This run uses the IHP SG13G2 PDK with a modified .lib file. The gates' delay, capacitance and power values were changed, so the results differ from those of the original IHP SG13G2. The other PDK files (.lef, .gds, wire RC) are unchanged.

===== config.mk =====
export PLATFORM = ihp-sg13g2
export DESIGN_NAME = multicycle_seq
export DESIGN_NICKNAME = d
export VERILOG_FILES = /design/src/rtl/multicycle_seq.sv
export SDC_FILE = /design/constraint.sdc
export NUM_CORES = 1
export LEC_CHECK = 0
export ABC_CLOCK_PERIOD_IN_PS = 2200
export BUFFER_PORTS_ARGS = -buffer_cell sg13g2_buf_2
export CELL_PAD_IN_SITES_DETAIL_PLACEMENT = 2
export CELL_PAD_IN_SITES_GLOBAL_PLACEMENT = 2
export CORE_ASPECT_RATIO = 0.8
export CORE_UTILIZATION = 35
export DETAILED_ROUTE_END_ITERATION = 10
export LIB_FILES = /design/modified/sg13g2_stdcell_typ_1p20V_25C.lib
export PLACE_DENSITY_LB_ADDON = 0.2
export SLEW_MARGIN = 10
export SYNTH_ARGS = -nofsm -noshare
export SYNTH_HDL_FRONTEND = slang
export SYNTH_SLANG_ARGS = --single-unit

===== constraint.sdc =====
create_clock -name clk -period 2.2 [get_ports clk]
set_clock_uncertainty 0.1 [all_clocks]
set_input_delay 0.44 -clock clk [delete_from_list [all_inputs] [get_ports clk]]
set_output_delay 0.44 -clock clk [all_outputs]
set_load 0.1 [all_outputs]

===== src/rtl/multicycle_seq.sv =====
// multicycle_seq -- control sequencer for a multicycle RISC-V style datapath.
//
// Walks each instruction through FETCH -> DECODE -> EXEC -> (MEM) -> (WB) and
// raises the datapath strobes for each step. Illegal opcodes and memories that
// stay not-ready for too long park the sequencer in TRAP until reset.
//
// Ports
//   clk         : single clock, rising edge
//   rst_n       : synchronous active-low reset
//   op          : 7-bit opcode from the instruction register
//   imem_ready  : instruction memory returned data this cycle
//   dmem_ready  : data memory completed the access this cycle
//   imem_req    : instruction fetch request (Moore)
//   ir_we       : instruction register load (Mealy on imem_ready in FETCH)
//   dmem_req    : data memory request (Moore)
//   dmem_we     : data memory write qualifier (Moore, only with dmem_req)
//   reg_we      : register file write strobe
//   pc_we       : PC update strobe (Mealy on dmem_ready in MEM)
//   state       : current state encoding
//   halted      : sequencer sits in TRAP
//   trap_cause  : 00 none, 01 illegal opcode, 10 bus timeout
//   retired     : count of cycles with pc_we=1, wraps at 2^32
module multicycle_seq #(
  parameter int unsigned TIMEOUT = 15
) (
  input  logic        clk,
  input  logic        rst_n,
  input  logic [6:0]  op,
  input  logic        imem_ready,
  input  logic        dmem_ready,
  output logic        imem_req,
  output logic        ir_we,
  output logic        dmem_req,
  output logic        dmem_we,
  output logic        reg_we,
  output logic        pc_we,
  output logic [2:0]  state,
  output logic        halted,
  output logic [1:0]  trap_cause,
  output logic [31:0] retired
);

  typedef enum logic [2:0] {
    S_FETCH  = 3'd0,
    S_DECODE = 3'd1,
    S_EXEC   = 3'd2,
    S_MEM    = 3'd3,
    S_WB     = 3'd4,
    S_TRAP   = 3'd5
  } state_t;

  localparam logic [6:0] OP_LOAD   = 7'b0000011;
  localparam logic [6:0] OP_STORE  = 7'b0100011;
  localparam logic [6:0] OP_BRANCH = 7'b1100011;
  localparam logic [6:0] OP_JAL    = 7'b1101111;
  localparam logic [6:0] OP_JALR   = 7'b1100111;
  localparam logic [6:0] OP_IMM    = 7'b0010011;
  localparam logic [6:0] OP_OP     = 7'b0110011;
  localparam logic [6:0] OP_LUI    = 7'b0110111;
  localparam logic [6:0] OP_AUIPC  = 7'b0010111;

  localparam logic [1:0] CAUSE_ILLEGAL = 2'b01;
  localparam logic [1:0] CAUSE_TIMEOUT = 2'b10;

  localparam logic [3:0] TIMEOUT_CNT = 4'(TIMEOUT);

  function automatic logic is_legal_op(input logic [6:0] o);
    logic legal;
    case (o)
      OP_LOAD, OP_STORE, OP_BRANCH, OP_JAL, OP_JALR,
      OP_IMM, OP_OP, OP_LUI, OP_AUIPC: legal = 1'b1;
      default:                         legal = 1'b0;
    endcase
    return legal;
  endfunction

  state_t      state_r;
  state_t      next_state_s;
  logic [3:0]  wait_cnt_r;
  logic [1:0]  trap_cause_r;
  logic [31:0] retired_r;
  logic [1:0]  cause_s;
  logic        imem_req_s;
  logic        ir_we_s;
  logic        dmem_req_s;
  logic        dmem_we_s;
  logic        reg_we_s;
  logic        pc_we_s;
  logic        waiting_s;

  // Next-state and strobe decode for the current state and ready inputs.
  always_comb begin
    next_state_s = state_r;
    cause_s      = 2'b00;
    imem_req_s   = 1'b0;
    ir_we_s      = 1'b0;
    dmem_req_s   = 1'b0;
    dmem_we_s    = 1'b0;
    reg_we_s     = 1'b0;
    pc_we_s      = 1'b0;
    waiting_s    = 1'b0;
    case (state_r)
      S_FETCH: begin
        imem_req_s = 1'b1;
        if (imem_ready) begin
          ir_we_s      = 1'b1;
          next_state_s = S_DECODE;
        end else if (wait_cnt_r == TIMEOUT_CNT) begin
          next_state_s = S_TRAP;
          cause_s      = CAUSE_TIMEOUT;
        end else begin
          waiting_s    = 1'b1;
        end
      end
      S_DECODE: begin
        if (is_legal_op(op)) begin
          next_state_s = S_EXEC;
        end else begin
          next_state_s = S_TRAP;
          cause_s      = CAUSE_ILLEGAL;
        end
      end
      S_EXEC: begin
        if ((op == OP_LOAD) || (op == OP_STORE)) begin
          next_state_s = S_MEM;
        end else if (op == OP_BRANCH) begin
          pc_we_s      = 1'b1;
          next_state_s = S_FETCH;
        end else begin
          next_state_s = S_WB;
        end
      end
      S_MEM: begin
        dmem_req_s = 1'b1;
        dmem_we_s  = (op == OP_STORE);
        if (dmem_ready) begin
          if (op == OP_STORE) begin
            pc_we_s      = 1'b1;
            next_state_s = S_FETCH;
          end else begin
            next_state_s = S_WB;
          end
        end else if (wait_cnt_r == TIMEOUT_CNT) begin
          next_state_s = S_TRAP;
          cause_s      = CAUSE_TIMEOUT;
        end else begin
          waiting_s    = 1'b1;
        end
      end
      S_WB: begin
        reg_we_s     = 1'b1;
        pc_we_s      = 1'b1;
        next_state_s = S_FETCH;
      end
      S_TRAP: begin
        next_state_s = S_TRAP;
      end
      default: begin
        // Unused encodings 6 and 7 are treated as a corrupted state.
        next_state_s = S_TRAP;
        cause_s      = CAUSE_ILLEGAL;
      end
    endcase
  end

  // State register.
  always_ff @(posedge clk) begin
    if (!rst_n) begin
      state_r <= S_FETCH;
    end else begin
      state_r <= next_state_s;
    end
  end

  // Wait counter: zero on any state change, counts not-ready cycles in FETCH/MEM.
  always_ff @(posedge clk) begin
    if (!rst_n) begin
      wait_cnt_r <= 4'd0;
    end else if (next_state_s != state_r) begin
      wait_cnt_r <= 4'd0;
    end else if (waiting_s) begin
      wait_cnt_r <= wait_cnt_r + 4'd1;
    end else begin
      wait_cnt_r <= wait_cnt_r;
    end
  end

  // Trap cause is captured only on the transition into TRAP.
  always_ff @(posedge clk) begin
    if (!rst_n) begin
      trap_cause_r <= 2'b00;
    end else if ((next_state_s == S_TRAP) && (state_r != S_TRAP)) begin
      trap_cause_r <= cause_s;
    end else begin
      trap_cause_r <= trap_cause_r;
    end
  end

  // Retired-instruction counter, one per PC update.
  always_ff @(posedge clk) begin
    if (!rst_n) begin
      retired_r <= 32'd0;
    end else if (pc_we_s) begin
      retired_r <= retired_r + 32'd1;
    end else begin
      retired_r <= retired_r;
    end
  end

  // Strobes are suppressed while reset is low so an interrupted access
  // cannot commit anything in the reset cycle.
  assign imem_req   = imem_req_s & rst_n;
  assign ir_we      = ir_we_s    & rst_n;
  assign dmem_req   = dmem_req_s & rst_n;
  assign dmem_we    = dmem_we_s  & rst_n;
  assign reg_we     = reg_we_s   & rst_n;
  assign pc_we      = pc_we_s    & rst_n;
  assign state      = state_r;
  assign halted     = (state_r == S_TRAP);
  assign trap_cause = trap_cause_r;
  assign retired    = retired_r;

endmodule


===== ihp-sg13g2_excerpts/config.mk =====
# Some lines of ihp-sg13g2/config.mk
# A value set with ?= is a default, which the design's own settings replace.
export DONT_USE_CELLS += \
sg13g2_lgcp_1 \
sg13g2_sighold \
sg13g2_slgcp_1 \
sg13g2_dfrbp_2
export CORE_MARGIN ?= 17.5
export PLACE_DENSITY ?= 0.65
export MIN_ROUTING_LAYER    ?= Metal2
export MAX_ROUTING_LAYER    ?= Metal5

===== ihp-sg13g2_excerpts/tech.lef =====
# Some lines of ihp-sg13g2/lef/sg13g2_tech.lef
LAYER Metal2
  TYPE ROUTING ;
  DIRECTION VERTICAL ;
  PITCH 0.48 ;
  WIDTH 0.20 ;
END Metal2
LAYER Metal3
  TYPE ROUTING ;
  DIRECTION HORIZONTAL ;
  PITCH 0.42 ;
  WIDTH 0.20 ;
END Metal3
LAYER Metal4
  TYPE ROUTING ;
  DIRECTION VERTICAL ;
  PITCH 0.48 ;
  WIDTH 0.20 ;
END Metal4
LAYER Metal5
  TYPE ROUTING ;
  DIRECTION HORIZONTAL ;
  PITCH 0.42 ;
  WIDTH 0.20 ;
END Metal5
# Some lines of ihp-sg13g2/lef/sg13g2_stdcell.lef
SITE CoreSite
  CLASS CORE ;
  SIZE 0.48 BY 3.78 ;
END CoreSite

===== ihp-sg13g2_excerpts/setRC.tcl =====
# Some lines of ihp-sg13g2/setRC.tcl
# Resistance in kohm and capacitance in pF, per um of wire. Final timing uses extracted values instead.
set_layer_rc -layer Metal2 -resistance 2.53519E-03 -capacitance 1.69121E-04
set_layer_rc -layer Metal3 -resistance 1.54329E-03 -capacitance 1.82832E-04
set_layer_rc -layer Metal4 -resistance 6.31424E-04 -capacitance 1.66454E-04
set_layer_rc -layer Metal5 -resistance 6.84051E-04 -capacitance 8.57431E-05
set_wire_rc -signal -resistance 2.07259E-03 -capacitance 1.73072E-04
set_wire_rc -clock -resistance 2.48603E-03 -capacitance 1.44812E-04

===== ihp-sg13g2_excerpts/modified/cells.lib =====
/* modified .lib: these are not the original PDK's values */
/* An excerpt, not the whole library; the values are the modified ones that the flow read. It holds,
   for a selection of cell families, the type with the most instances after synthesis of the first
   run. Some cells of the worst setup path after synthesis of the first run are included. Delay
   tables are given for some arcs of that path, cut to the rows and columns near its slews and
   loads. The other tables are samples, cut to their first index points. Other cells, attributes and
   tables are omitted. */
/* /design/modified/sg13g2_stdcell_typ_1p20V_25C.lib (modified) */
library (sg13g2_stdcell_typ_1p20V_25C) {
  delay_model : table_lookup;
  capacitive_load_unit (1,pf);
  leakage_power_unit : "1pW";
  time_unit : "1ns";
  voltage_unit : "1V";
  input_threshold_pct_fall : 50;
  input_threshold_pct_rise : 50;
  nom_voltage : 1.2;
  output_threshold_pct_fall : 50;
  output_threshold_pct_rise : 50;
  slew_lower_threshold_pct_fall : 20;
  slew_lower_threshold_pct_rise : 20;
  slew_upper_threshold_pct_fall : 80;
  slew_upper_threshold_pct_rise : 80;
  power_lut_template (POWER_7x7ds1) {
    variable_1 : input_transition_time;
    variable_2 : total_output_net_capacitance;
  }
  lu_table_template (TIMING_DELAY_7x7ds1) {
    variable_1 : input_net_transition;
    variable_2 : total_output_net_capacitance;
  }
  power_lut_template (passive_POWER_7x1ds1) {
    variable_1 : input_transition_time;
  }
  cell (sg13g2_a21oi_1) {
    area : 9.072;
    cell_leakage_power : 240.402;
    pin (Y) {
      direction : "output";
      function : "!((A1*A2)+B1)";
      timing () {
        related_pin : "A1";
        timing_sense : negative_unate;
        timing_type : combinational;
        cell_rise (TIMING_DELAY_7x7ds1) {
          index_1 ("0.0186, 0.0966, 0.174");
          index_2 ("0.001, 0.0234, 0.039");
          values ( \
            "0.0469102, 0.178703, 0.268736", \
            "0.0726478, 0.211162, 0.301619", \
            "0.0867366, 0.238452, 0.33006" \
          );
        }
      }
    }
    pin (A1) {
      direction : "input";
      capacitance : 0.00268239;
      rise_capacitance : 0.00265747;
      fall_capacitance : 0.00270731;
    }
    pin (A2) {
      direction : "input";
      capacitance : 0.00271405;
      rise_capacitance : 0.00275528;
      fall_capacitance : 0.00267281;
    }
    pin (B1) {
      direction : "input";
      capacitance : 0.00256168;
      rise_capacitance : 0.00262443;
      fall_capacitance : 0.00249893;
    }
  }
  cell (sg13g2_and2_1) {
    area : 9.072;
    cell_leakage_power : 137.61;
    pin (X) {
      direction : "output";
      function : "(A*B)";
      timing () {
        related_pin : "B";
        timing_sense : positive_unate;
        timing_type : combinational;
        cell_rise (TIMING_DELAY_7x7ds1) {
          index_1 ("1.263, 2.5074");
          index_2 ("0.0648, 0.108");
          values ( \
            "0.404903, 0.509766", \
            "0.491993, 0.597883" \
          );
        }
      }
    }
    pin (A) {
      direction : "input";
      capacitance : 0.00256799;
      rise_capacitance : 0.00256981;
      fall_capacitance : 0.00256615;
    }
    pin (B) {
      direction : "input";
      capacitance : 0.00256148;
      rise_capacitance : 0.00261539;
      fall_capacitance : 0.00250757;
    }
  }
  cell (sg13g2_buf_1) {
    area : 7.2576;
    cell_leakage_power : 135.69;
    pin (X) {
      direction : "output";
      function : "A";
      timing () {
        related_pin : "A";
        timing_sense : positive_unate;
        timing_type : combinational;
        cell_fall (TIMING_DELAY_7x7ds1) {
          index_1 ("0.0186, 0.0966, 0.174");
          index_2 ("0.0234, 0.039");
          values ( \
            "0.120838, 0.159907", \
            "0.159192, 0.198335", \
            "0.18308, 0.222345" \
          );
        }
      }
    }
    pin (A) {
      direction : "input";
      capacitance : 0.00203705;
      rise_capacitance : 0.00206346;
      fall_capacitance : 0.00201065;
    }
  }
  cell (sg13g2_buf_2) {
    area : 9.072;
    pin (X) {
      direction : "output";
      function : "A";
      timing () {
        related_pin : "A";
        timing_sense : positive_unate;
        timing_type : combinational;
        cell_fall (TIMING_DELAY_7x7ds1) {
          index_1 ("0.174, 0.3294, 0.6408");
          index_2 ("0.001, 0.0468, 0.078");
          values ( \
            "0.135724, 0.208216, 0.247837", \
            "0.173414, 0.251235, 0.290791", \
            "0.224413, 0.31198, 0.35263" \
          );
        }
      }
    }
    pin (A) {
      direction : "input";
      capacitance : 0.00235733;
      rise_capacitance : 0.0023967;
      fall_capacitance : 0.00231797;
    }
  }
  cell (sg13g2_dfrbpq_1) {
    area : 48.9888;
    cell_leakage_power : 622.83;
    pin (Q) {
      direction : "output";
      function : "IQ";
      timing () {
        related_pin : "CLK";
        timing_sense : non_unate;
        timing_type : rising_edge;
        cell_fall (TIMING_DELAY_7x7ds1) {
          index_1 ("0.0186, 0.0966");
          index_2 ("0.0648, 0.108, 0.18");
          values ( \
            "0.355014, 0.467815, 0.655435", \
            "0.399667, 0.51229, 0.700454" \
          );
        }
      }
    }
    pin (CLK) {
      direction : "input";
      capacitance : 0.00243732;
      rise_capacitance : 0.00261303;
      fall_capacitance : 0.00223232;
      internal_power () {
        rise_power (passive_POWER_7x1ds1) {
          index_1 ("0.0186, 0.0966");
          values ( \
            "0.00972118, 0.00938124" \
          );
        }
      }
    }
    pin (D) {
      direction : "input";
      capacitance : 0.00124927;
      rise_capacitance : 0.00124039;
      fall_capacitance : 0.00125815;
    }
    pin (RESET_B) {
      direction : "input";
      capacitance : 0.00447626;
      rise_capacitance : 0.004485;
      fall_capacitance : 0.00446897;
    }
    ff (IQ,IQN) {
      clear : "RESET_B'";
      clocked_on : "CLK";
      next_state : "D";
    }
  }
  cell (sg13g2_inv_1) {
    area : 5.4432;
    cell_leakage_power : 66.7834;
    pin (Y) {
      direction : "output";
      function : "!(A)";
      timing () {
        related_pin : "A";
        timing_sense : negative_unate;
        timing_type : combinational;
        cell_rise (TIMING_DELAY_7x7ds1) {
          index_1 ("0.0186, 0.0966, 0.174");
          index_2 ("0.001, 0.0234, 0.039");
          values ( \
            "0.0183026, 0.0755582, 0.114042", \
            "0.0354517, 0.113367, 0.153384", \
            "0.0440188, 0.143317, 0.188001" \
          );
        }
      }
    }
    pin (A) {
      direction : "input";
      capacitance : 0.00309685;
      rise_capacitance : 0.00315274;
      fall_capacitance : 0.00304097;
    }
  }
  cell (sg13g2_mux2_1) {
    area : 18.144;
    cell_leakage_power : 413.85;
    pin (X) {
      direction : "output";
      function : "(!S*A0)+(S*A1)";
      timing () {
        related_pin : "A0";
        timing_sense : positive_unate;
        timing_type : combinational;
        cell_rise (TIMING_DELAY_7x7ds1) {
          index_1 ("0.0186, 0.0966, 0.174");
          index_2 ("0.001, 0.0234");
          values ( \
            "0.105757, 0.200291", \
            "0.153296, 0.248276", \
            "0.185647, 0.281822" \
          );
        }
      }
      internal_power () {
        related_pin : "S";
        rise_power (POWER_7x7ds1) {
          index_1 ("0.0186, 0.0966, 0.174");
          index_2 ("0.001, 0.0234, 0.039");
          values ( \
            "0.00508299, 0.00529613, 0.00531153", \
            "0.00503184, 0.00523417, 0.00526687", \
            "0.00501437, 0.00517705, 0.00521154" \
          );
        }
      }
    }
    pin (A0) {
      direction : "input";
      capacitance : 0.00258591;
      rise_capacitance : 0.0026254;
      fall_capacitance : 0.00254641;
    }
    pin (A1) {
      direction : "input";
      capacitance : 0.00268269;
      rise_capacitance : 0.00272202;
      fall_capacitance : 0.00264336;
    }
    pin (S) {
      direction : "input";
      capacitance : 0.00469679;
      rise_capacitance : 0.00473983;
      fall_capacitance : 0.00465375;
    }
  }
  cell (sg13g2_nand2_1) {
    area : 7.2576;
    cell_leakage_power : 92.62;
    pin (Y) {
      direction : "output";
      function : "!(A*B)";
      timing () {
        related_pin : "A";
        timing_sense : negative_unate;
        timing_type : combinational;
        cell_rise (TIMING_DELAY_7x7ds1) {
          index_1 ("0.0186, 0.0966");
          index_2 ("0.001, 0.0234");
          values ( \
            "0.0311237, 0.118999", \
            "0.0598767, 0.177433" \
          );
        }
      }
    }
    pin (A) {
      direction : "input";
      capacitance : 0.00274163;
      rise_capacitance : 0.00278126;
      fall_capacitance : 0.00270201;
    }
    pin (B) {
      direction : "input";
      capacitance : 0.00282921;
      rise_capacitance : 0.00294123;
      fall_capacitance : 0.00271719;
    }
  }
  cell (sg13g2_nor2_1) {
    area : 7.2576;
    cell_leakage_power : 174.139;
    pin (Y) {
      direction : "output";
      function : "!(A+B)";
      internal_power () {
        related_pin : "B";
        rise_power (POWER_7x7ds1) {
          index_1 ("0.0186, 0.0966");
          index_2 ("0.001, 0.0234");
          values ( \
            "0.0019538, 0.00231924", \
            "0.00188083, 0.00209769" \
          );
        }
      }
    }
    pin (A) {
      direction : "input";
      capacitance : 0.00218929;
      rise_capacitance : 0.00216877;
      fall_capacitance : 0.00220981;
    }
    pin (B) {
      direction : "input";
      capacitance : 0.00210172;
      rise_capacitance : 0.00215479;
      fall_capacitance : 0.00204864;
    }
  }
  cell (sg13g2_nor4_1) {
    area : 10.8864;
    pin (Y) {
      direction : "output";
      function : "!(A+B+C+D)";
      timing () {
        related_pin : "B";
        timing_sense : negative_unate;
        timing_type : combinational;
        cell_rise (TIMING_DELAY_7x7ds1) {
          index_1 ("0.0186, 0.0966");
          index_2 ("0.0648, 0.108, 0.18");
          values ( \
            "0.820693, 1.30213, 2.10507", \
            "0.846676, 1.32868, 2.13186" \
          );
        }
      }
    }
    pin (A) {
      direction : "input";
      capacitance : 0.00215046;
      rise_capacitance : 0.00212573;
      fall_capacitance : 0.00217518;
    }
    pin (B) {
      direction : "input";
      capacitance : 0.00216216;
      rise_capacitance : 0.00215559;
      fall_capacitance : 0.00216873;
    }
    pin (C) {
      direction : "input";
      capacitance : 0.00214008;
      rise_capacitance : 0.00215004;
      fall_capacitance : 0.00213011;
    }
    pin (D) {
      direction : "input";
      capacitance : 0.00203946;
      rise_capacitance : 0.00210561;
      fall_capacitance : 0.00197333;
    }
  }
  cell (sg13g2_o21ai_1) {
    area : 9.072;
    cell_leakage_power : 158.3;
    pin (Y) {
      direction : "output";
      function : "!((A1+A2)*B1)";
      timing () {
        related_pin : "A1";
        timing_sense : negative_unate;
        timing_type : combinational;
        cell_rise (TIMING_DELAY_7x7ds1) {
          index_1 ("0.0186, 0.0966, 0.174");
          index_2 ("0.001, 0.0234, 0.039");
          values ( \
            "0.0929097, 0.310842, 0.460068", \
            "0.132534, 0.355884, 0.505504", \
            "0.158299, 0.394433, 0.544601" \
          );
        }
      }
    }
    pin (A1) {
      direction : "input";
      capacitance : 0.00289953;
      rise_capacitance : 0.00297919;
      fall_capacitance : 0.00281987;
    }
    pin (A2) {
      direction : "input";
      capacitance : 0.00287292;
      rise_capacitance : 0.00303368;
      fall_capacitance : 0.00271215;
    }
    pin (B1) {
      direction : "input";
      capacitance : 0.00276028;
      rise_capacitance : 0.00283767;
      fall_capacitance : 0.00268289;
    }
  }
  cell (sg13g2_or3_1) {
    area : 12.7008;
    cell_leakage_power : 237.75;
    pin (X) {
      direction : "output";
      function : "(A+B+C)";
      timing () {
        related_pin : "A";
        timing_sense : positive_unate;
        timing_type : combinational;
        cell_rise (TIMING_DELAY_7x7ds1) {
          index_1 ("0.0186, 0.0966");
          index_2 ("0.001, 0.0234, 0.039");
          values ( \
            "0.0613286, 0.125587, 0.167112", \
            "0.10017, 0.164803, 0.20629" \
          );
        }
      }
    }
    pin (A) {
      direction : "input";
      capacitance : 0.00249046;
      rise_capacitance : 0.00250062;
      fall_capacitance : 0.00248031;
    }
    pin (B) {
      direction : "input";
      capacitance : 0.00242652;
      rise_capacitance : 0.0024618;
      fall_capacitance : 0.00239124;
    }
    pin (C) {
      direction : "input";
      capacitance : 0.00230696;
      rise_capacitance : 0.00239941;
      fall_capacitance : 0.00221451;
    }
  }
  cell (sg13g2_tiehi) {
    area : 7.2576;
    cell_leakage_power : 72.5826;
    pin (L_HI) {
      direction : "output";
      function : "1";
    }
  }
  cell (sg13g2_xnor2_1) {
    area : 14.5152;
    cell_leakage_power : 270.726;
    pin (Y) {
      direction : "output";
      function : "!(A^B)";
      timing () {
        related_pin : "A";
        timing_sense : non_unate;
        timing_type : combinational;
        cell_rise (TIMING_DELAY_7x7ds1) {
          index_1 ("0.0186, 0.0966, 0.174");
          index_2 ("0.001, 0.0234");
          values ( \
            "0.0766985, 0.262845", \
            "0.115532, 0.308202", \
            "0.139657, 0.347377" \
          );
        }
      }
    }
    pin (A) {
      direction : "input";
      capacitance : 0.00522826;
      rise_capacitance : 0.00525913;
      fall_capacitance : 0.0051974;
    }
    pin (B) {
      direction : "input";
      capacitance : 0.00473213;
      rise_capacitance : 0.00475194;
      fall_capacitance : 0.00471232;
    }
  }
}

# results with the modified .lib
**The excerpt's cells in the synthesized netlist of the first run**

Instances and area:

| library cell | count | area of all instances (sq um) |
|---|---|---|
| dfrbpq_1 | 41 | 2008.5 |
| nor2_1 | 34 | 246.8 |
| and2_1 | 24 | 217.7 |
| inv_1 | 22 | 119.8 |
| mux2_1 | 21 | 381.0 |
| a21oi_1 | 21 | 190.5 |
| o21ai_1 | 20 | 181.4 |
| nand2_1 | 19 | 137.9 |
| or3_1 | 11 | 139.7 |
| buf_1 | 10 | 72.6 |
| nor4_1 | 9 | 98.0 |
| buf_2 | 2 | 18.1 |
| xnor2_1 | 1 | 14.5 |
| tiehi | 1 | 7.3 |
| other types (17) | 85 | 1017.9 |
| all cells | 321 | 4851.7 |

**Worst setup path after synthesis of the first run, arc by arc**

OpenSTA, ideal clock, no wires.

- Path kind: register to output
- Clock arrival at the launching flip-flop: 0.0000 ns

Arc by arc:

| library cell | pins | transitions | input transition (ns) | fanout | load (pF) | cell delay (ns) |
|---|---|---|---|---|---|---|
| dfrbpq_1 | CLK to Q | rise to fall | 0.0000 | 4 | 0.1078 | 0.4567 |
| buf_2 | A to X | fall to fall | 0.3902 | 10 | 0.0230 | 0.2217 |
| buf_1 | A to X | fall to fall | 0.0669 | 10 | 0.0252 | 0.1491 |
| nor4_1 | B to Y | fall to rise | 0.0957 | 2 | 0.1026 | 1.2683 |
| and2_1 | B to X | rise to rise | 1.6287 | 1 | 0.1000 | 0.5162 |

- Arrival time: 2.6120 ns
- Data required time: 1.6600 ns
- Path slack: -0.9520 ns

# results with the modified .lib
==> key figures, run 1 <==
Logic synthesis
  • Mux contribution to synthesized area: 7.85%
  • Synth cell types: 31
  • #FFs+latches synth: 41
  • Compound-Gate Fraction of Synth Area: 9.65%
  • Mapped Avg Cell Area: 15.1 um^2
  • Warnings from Yosys: 1
  • Netlist Area Pre-Place: 0.00485 mm^2
  • Post-synth top area cell: dfrbpq_1
  • Largest cells by area after synthesis: dfrbpq_1, mux2_1, nor2_1, and2_1, a21oi_1
  • Mapped Cells: 321
  • Largest family of logic cells by synthesized area: simple AND/OR/NAND/NOR gates
  • Synth top cells by count: dfrbpq_1, nor2_1, and2_1
  • Seq/Total Area, Yosys: 41.4%
  • Xor/xnor share of the synthesized area: 0.299%
  • Top-area cell type share of the netlist area: 41.4%
  • Count leader, synth: dfrbpq_1
  • Top_reg_cell synth: dfrbpq_1
  • Simple logic cell fraction of the synthesized area: 34.9%

Place
  • PortBufs: 54
  • GPL Wtd Cong: 0.506
  • Area after DPL: 0.00593 mm^2
  • Detail Placement HPWL: 9280 um
  • Pre-CTS WS: 0.147 ns

Timing
  • Worst setup margin: 0.111 ns
  • Time the worst path needs with I/O delays and setup: 2.09 ns
  • Post-route clock period utilization: 95.0%
  • Max-fanout violation count: 0
  • Maximum clock frequency: 0.479 GHz
  • Hold_ws: 0.265 ns
  • RSZ-0062 raised after global routing: false
  • # setup viols final: 0
  • Final hold violations: 0
  • Post-route setup TNS: 0 ns
  • Relative slew slack: 82.2%
  • Pins Over Slew Limit: 0
  • Worst Max-Slew Pin Slew: 0.446 ns

Routing
  • 1st-iter DRT viols: 109
  • Metal4 WL: 61 um
  • Via/cell ratio: 5.77
  • Drt drc: 0
  • Via count: 2,552
  • Wl on Metal2: 6510 um
  • WL Metal3: 5250 um
  • First-pass detailed-route iteration total: 4
  • Wire per inst: 26.7 um
  • ANT nets after route: 0
  • Post-Route WL: 11,800 um

Power and ir drop
  • Peak supply drop: 2170 uV
  • P_leak: 593 nW
  • Power per cell area: 228 mW/mm^2

GRT
  • Tot GR Track Use: 7.10%
  • Global-route wire length before repair: 19,100 um
  • Antenna violations before repair: 0
  • GRT overflow: 0
  • Vias in the first global route: 2,893
  • Largest net degree at the start of global routing: 9

Clock network
  • Clock buffer depth: 2
  • Post-CTS Setup Repair Bufs: 0
  • CTS root buf: buf_4
  • H-tree Lvls: 3
  • Hold-fix buffers, CTS: 0
  • Clock sinks: 41
  • CTS tree: built
  • Clock Pin Slew Worst Setup and Hold Paths: 0.05 ns
  • Worst-skew pair later-pin latency: 0.26 ns
  • CTS Buf Count: 9

Outcome
  • Status: complete, no violations

Final layout
  • Ratio of cells with drive above 1 in the final layout: 19.7%
  • Post-Layout Inst Area: 0.00613 mm^2
  • Ant diodes: 0
  • Area Growth Syn to Fin: 26.4%
  • Fill cells: 926
  • Final nets: 448

Setup path
  • Critical Path RT: 1.66 ns
  • FF-to-FF setup slack: 0.34 ns
  • Arr. time, crit path: 1.55 ns
  • Kind of critical path: in2out
  • Startpoint Class: input pin
  • CP Max Fanout: 6
  • R2R Path End: retired[18]
  • RR Startpoint: state[2]
  • Worst R2R Path Depth: 7
  • Crit. End Element: primary output

Flow run
  • Max cap viols: 0

Worst hold path
  • Hold Path Cell Cnt: 2
  • Hold endpoint: trap_cause[1]
  • HP Start: trap_cause[1]
  • Worst hold path type: reg2reg

Die
  • Die area: 0.0234 mm^2
  • Die height: 140 um
  • Io pins: 55
  • Starting Density: 36.3%
  • Tapcells: 0
  • Die Width: 167 um
  • Cell row count: 27
  • Core Area: 0.0134 mm^2
flip-flops by register name (all words and copies together), names as in the netlist:
name and cells:
retired 32, wait_cnt_r 4, state 3, trap_cause 2
timing repair:
action / CTS / global route
gates resized for setup: 0 / 3
endpoints found under the hold margin: 0 / 0
endpoints found under the setup margin: 0 / 1
layout by cell type, fill, tap and decap left out, types with 2 or more instances in the layout:
cell       n
a21o_1     3
a21oi_1   20
a221oi_1   4
and2_1    24
and3_1     5
and4_1     6
buf_1     24
buf_16     6
buf_2     58
buf_4      9
dfrbpq_1  41
inv_1     22
mux2_1    21
nand2_1   19
nand2b_1   5
nand3_1   13
nand3b_1   6
nand4_1    8
nor2_1    33
nor2b_1    2
nor3_1    15
nor3_2     2
nor4_1     6
nor4_2     8
o21ai_1   20
or2_1      3
or3_1     11
or4_1      2
tiehi     41
power breakdown:
part / internal (W) / switching [W]
logic: 0.0000482 / 0.000114
clock network: 0.000162 / 0.000172
registers: 0.000893 / 0.00000646
area by class of cell:
type                    count  area, um^2  share of cell area (%)
clock buffers              16         194                    3.17
inverters                  22         120                    1.95
multi-input cells         241        2600                    42.5
flip-flops and latches     41        2010                    32.8
tie cells                  41         298                    4.85
repair buffers             81         909                    14.8
through the flow:
step	total power [W]	utilization [%]	cells
3_5_place_dp	0.00107	44.3	426
2_1_floorplan	0.00102	-	361
5_1_grt	0.00146	45.9	442
4_1_cts	0.00141	45.8	442
6_report	0.00140	45.9	442
3_3_place_gp	0.00107	44.3	426
logic make-up (layout without fill, tap and decap cells):
family / count (synthesis) / after routing
AO/OA/AOI/OAI: 48 / 48
XOR/XNOR: 1 / 1
buffers and inverters: 38 / 119
flip-flops: 41 / 41
multiplexers: 21 / 21
other: 1 / 41
AND/OR/NAND/NOR: 171 / 171
critical path: stages:
cell and delay [ns]:
buf_2 0.10, nor3_1 0.20, nand2_1 0.24, o21ai_1 0.23, a21oi_2 0.12, nor2_2 0.09
buf_16 0.12
worst max-delay path by stage:
stage | endpoint | slack [ns] | startpoint
floorplan | ir_we | -0.33 | state[1]
global placement | pc_we | 0.17 | op[3]
detailed placement | pc_we | 0.15 | op[3]
CTS | pc_we | 0.08 | state[1]
global route | pc_we | 0.008 | op[3]
finish | pc_we | 0.11 | op[3]
layer usage:
metal / part of all wire (%) / global-route usage (%)
Metal2: 55 / 17.9
Metal3: 44 / 11.3
Metal4: 0.52 / 0
Metal5: 0 / 0
No activity file was read; power rests on OpenSTA's default activity.
==> run 2, diff against run 1 <==
Settings changed: ABC_AREA set to 1, CORE_UTILIZATION 35 to 34.
# results with the modified .lib
==> run 2 against run 1 <==
Compared with the run above: critical path depth unchanged; synthesized cell count fell by 12%; worst hold slack worse by 0.037 ns; setup slack gained 0.11 ns; clock power fell by 1%; combinational power is 120% higher; fmax up 5.3%; sequential cell count did not move; largest power group unchanged.
==> key figures, run 2 <==
Outcome
  • Status: complete, no violations

Routing
  • Via/cell ratio: 5.12 (-11%)
  • Drt drc: 0 (unchanged)
  • 1st-iter DRT viols: 102 (-6.4%)
  • First-pass detailed-route iteration total: 4 (unchanged)
  • Wire per inst: 22.7 um (-15%)
  • Via count: 2,032 (-20%)
  • Post-Route WL: 9000 um (-24%)
  • ANT nets after route: 0 (unchanged)

Setup path
  • CP Max Fanout: 8 (+2)
  • Worst path max stage delay: 0.34 ns (+0.10 ns)
  • CP delay by family, top: simple AND/OR/NAND/NOR gates
  • Arr. time, crit path: 1.44 ns (-0.11 ns)
  • Critical Path RT: 1.66 ns (about the same)
  • Kind of critical path: reg2out
  • Worst R2R Path Depth: 13 (+6)
  • Crit. End Element: primary output
  • R2R Path End: retired[29]
  • Critical path's slowest cell: dfrbpq_1
  • FF-to-FF setup slack: 0.32 ns (-0.02 ns)
  • Crit path from: state[1]
  • Startpoint Class: register
  • Levels on crit path: 7 (unchanged)
  • CP cell instances: inv_4, nor3_1, inv_1, nor4_2, nor2b_2, nor2_1, buf_2
  • RR Startpoint: state[1]
  • Sum of buffers and inverters on the critical path: 3 (+1)

Worst hold path
  • Hold Path Cell Cnt: 2 (unchanged)
  • HP Start: wait_cnt_r[3]
  • Hold endpoint: wait_cnt_r[3]
  • Worst hold path type: reg2reg

GRT
  • GRT overflow: 0 (unchanged)
  • Largest net degree at the start of global routing: 9 (unchanged)
  • Vias in the first global route: 2,308 (-20%)
  • Global-route wire length before repair: 14,700 um (-23%)
  • Tot GR Track Use: 6.20% (-0.90 points)
  • Antenna violations before repair: 0 (unchanged)

Logic synthesis
  • #FFs+latches synth: 41 (unchanged)
  • Top_reg_cell synth: dfrbpq_1
  • Mapped Cells: 284 (-12%)
  • Synth cell types: 25 (-19%)
  • Mapped Avg Cell Area: 14.4 um^2 (-5.0%)
  • Warnings from Yosys: 1 (unchanged)
  • Synth top cells by count: nor2_1, inv_1, nor3_1
  • Largest cells by area after synthesis: dfrbpq_1, nor2_1, nor3_1, inv_1, nor4_1
  • Post-synth top area cell: dfrbpq_1
  • Count leader, synth: nor2_1
  • Seq/Total Area, Yosys: 49.3% (+7.9 points)
  • Netlist Area Pre-Place: 0.00408 mm^2 (-16%)
  • Top-area cell type share of the netlist area: 49.3% (+7.9 points)

Flow run
  • Max cap viols: 0 (unchanged)

Power and ir drop
  • P_leak: 516 nW (-13%)
  • Overall power: 0.00165 W (+18%)
  • Peak supply drop: 5210 uV (+140%)
  • Power per cell area: 324 mW/mm^2 (+42%)

Timing
  • Maximum clock frequency: 0.504 GHz (+5.3%)
  • Worst Max-Slew Pin Slew: 0.251 ns (-0.194 ns)
  • Final hold violations: 0 (unchanged)
  • Post-route clock period utilization: 90.2% (-4.8 points)
  • # setup viols final: 0 (unchanged)
  • Relative slew slack: 90.0% (+7.8 points)
  • Pins Over Slew Limit: 0 (unchanged)
  • Time the worst path needs with I/O delays and setup: 1.98 ns (-0.105 ns)
  • Post-route setup TNS: 0 ns (unchanged)
  • Max-fanout violation count: 0 (unchanged)
  • RSZ-0062 raised after global routing: false

Final layout
  • Number of flip-flops in the largest register: 32 (unchanged)
  • Post-Layout Inst Area: 0.00509 mm^2 (-17%)
  • Final core occ: 44.2% (-1.6 points)
  • Final nets: 403 (-10%)
  • Ratio of cells with drive above 1 in the final layout: 25.2% (+5.5 points)
  • Finished Layout Cells: 397 (-10%)
  • Area Growth Syn to Fin: 25.0%
  • Most frequent cells in the layout: nor2_1, buf_2, inv_1
  • Ant diodes: 0 (unchanged)

Die
  • Die height: 133 um (-5.2%)
  • Die Width: 157 um (-5.5%)
  • Cell row count: 25 (-7.4%)
  • Tapcells: 0 (unchanged)
  • Die area: 0.0209 mm^2 (-10%)
  • Io pins: 55 (unchanged)
  • Core Area: 0.0115 mm^2 (-14%)
  • Starting Density: 35.4% (-0.89 points)

Place
  • Placed insts: 381 (-11%)
  • GPL Wtd Cong: 0.472 (-6.6%)
  • Detail Placement HPWL: 7420 um (-20%)
  • Area after DPL: 0.00490 mm^2 (-17%)
  • PortBufs: 54 (unchanged)

Clock network
  • H-tree Lvls: 3 (unchanged)
  • CTS root buf: buf_4
  • CTS Buf Count: 9 (unchanged)
  • Clock Pin Slew Worst Setup and Hold Paths: 0.05 ns (about the same)
  • Clock sinks: 41 (unchanged)
  • CTS tree: built
  • Hold-fix buffers, CTS: 0 (unchanged)
  • Worst-skew pair later-pin latency: 0.26 ns (about the same)
  • PostCTS Resize Cnt: 0 (unchanged)
  • Post-CTS Setup Repair Bufs: 0 (unchanged)
  • Clock buffer depth: 2 (unchanged)
run 2: kinds of logic after synthesis:
logic type                count (synthesis)  synth area share (%)
buffers and inverters                    53                  7.57
DFF                                      41                  49.3
AOI/OAI and AO/OA                        13                  2.98
other                                     1                 0.178
and+or+nand+nor                         175                  39.7
xor gates and xnor gates                  1                 0.356
run 2: layout make-up:
cell class	count	area (um^2)
timing repair buffer	61	541
fill	810	6430
inverter	49	279
multi-input combinational	189	1770
tie	41	298
clock buffer	16	194
sequential	41	2010
run 2: report_power, final:
| group | internal [W] | switching [W] | total [W] |
|---|---|---|---|
| clock network | 0.000162 | 0.000168 | 0.000330 |
| logic | 0.0000779 | 0.000285 | 0.000363 |
| registers | 0.000933 | 0.0000257 | 0.000959 |
run 2: how the worst max path moves through the flow:
stage,endpoint,slack (ns)
6_report,pc_we,0.22
5_1_grt,pc_we,0.02
4_1_cts,pc_we,0.17
3_5_place_dp,retired[28],0.15
3_3_place_gp,retired[29],0.23
2_1_floorplan,pc_we,0.03
run 2: metal layers:
| layer | vias up | routed length, um | global-route usage, % |
|---|---|---|---|
| Metal1 | 1129 | - | - |
| Metal2 | 897 | 5170 | 15.7 |
| Metal3 | 6 | 3800 | 9.75 |
| Metal4 | 0 | 33 | 0 |
| Metal5 | - | 0 | 0 |
run 2: per-stage QoR:
stage          hold WS [ns]  setup WS (ns)
2_1_floorplan         0.189         0.0256
3_3_place_gp          0.208          0.230
3_5_place_dp          0.215          0.148
4_1_cts               0.232          0.171
5_1_grt               0.261         0.0180
6_report              0.227          0.216
run 2: worst min-delay path, cell delays in order, from the launching register on:
cell and delay [ns]:
dfrbpq_1 0.21, a21oi_1 0.04, nor2_1 0.03
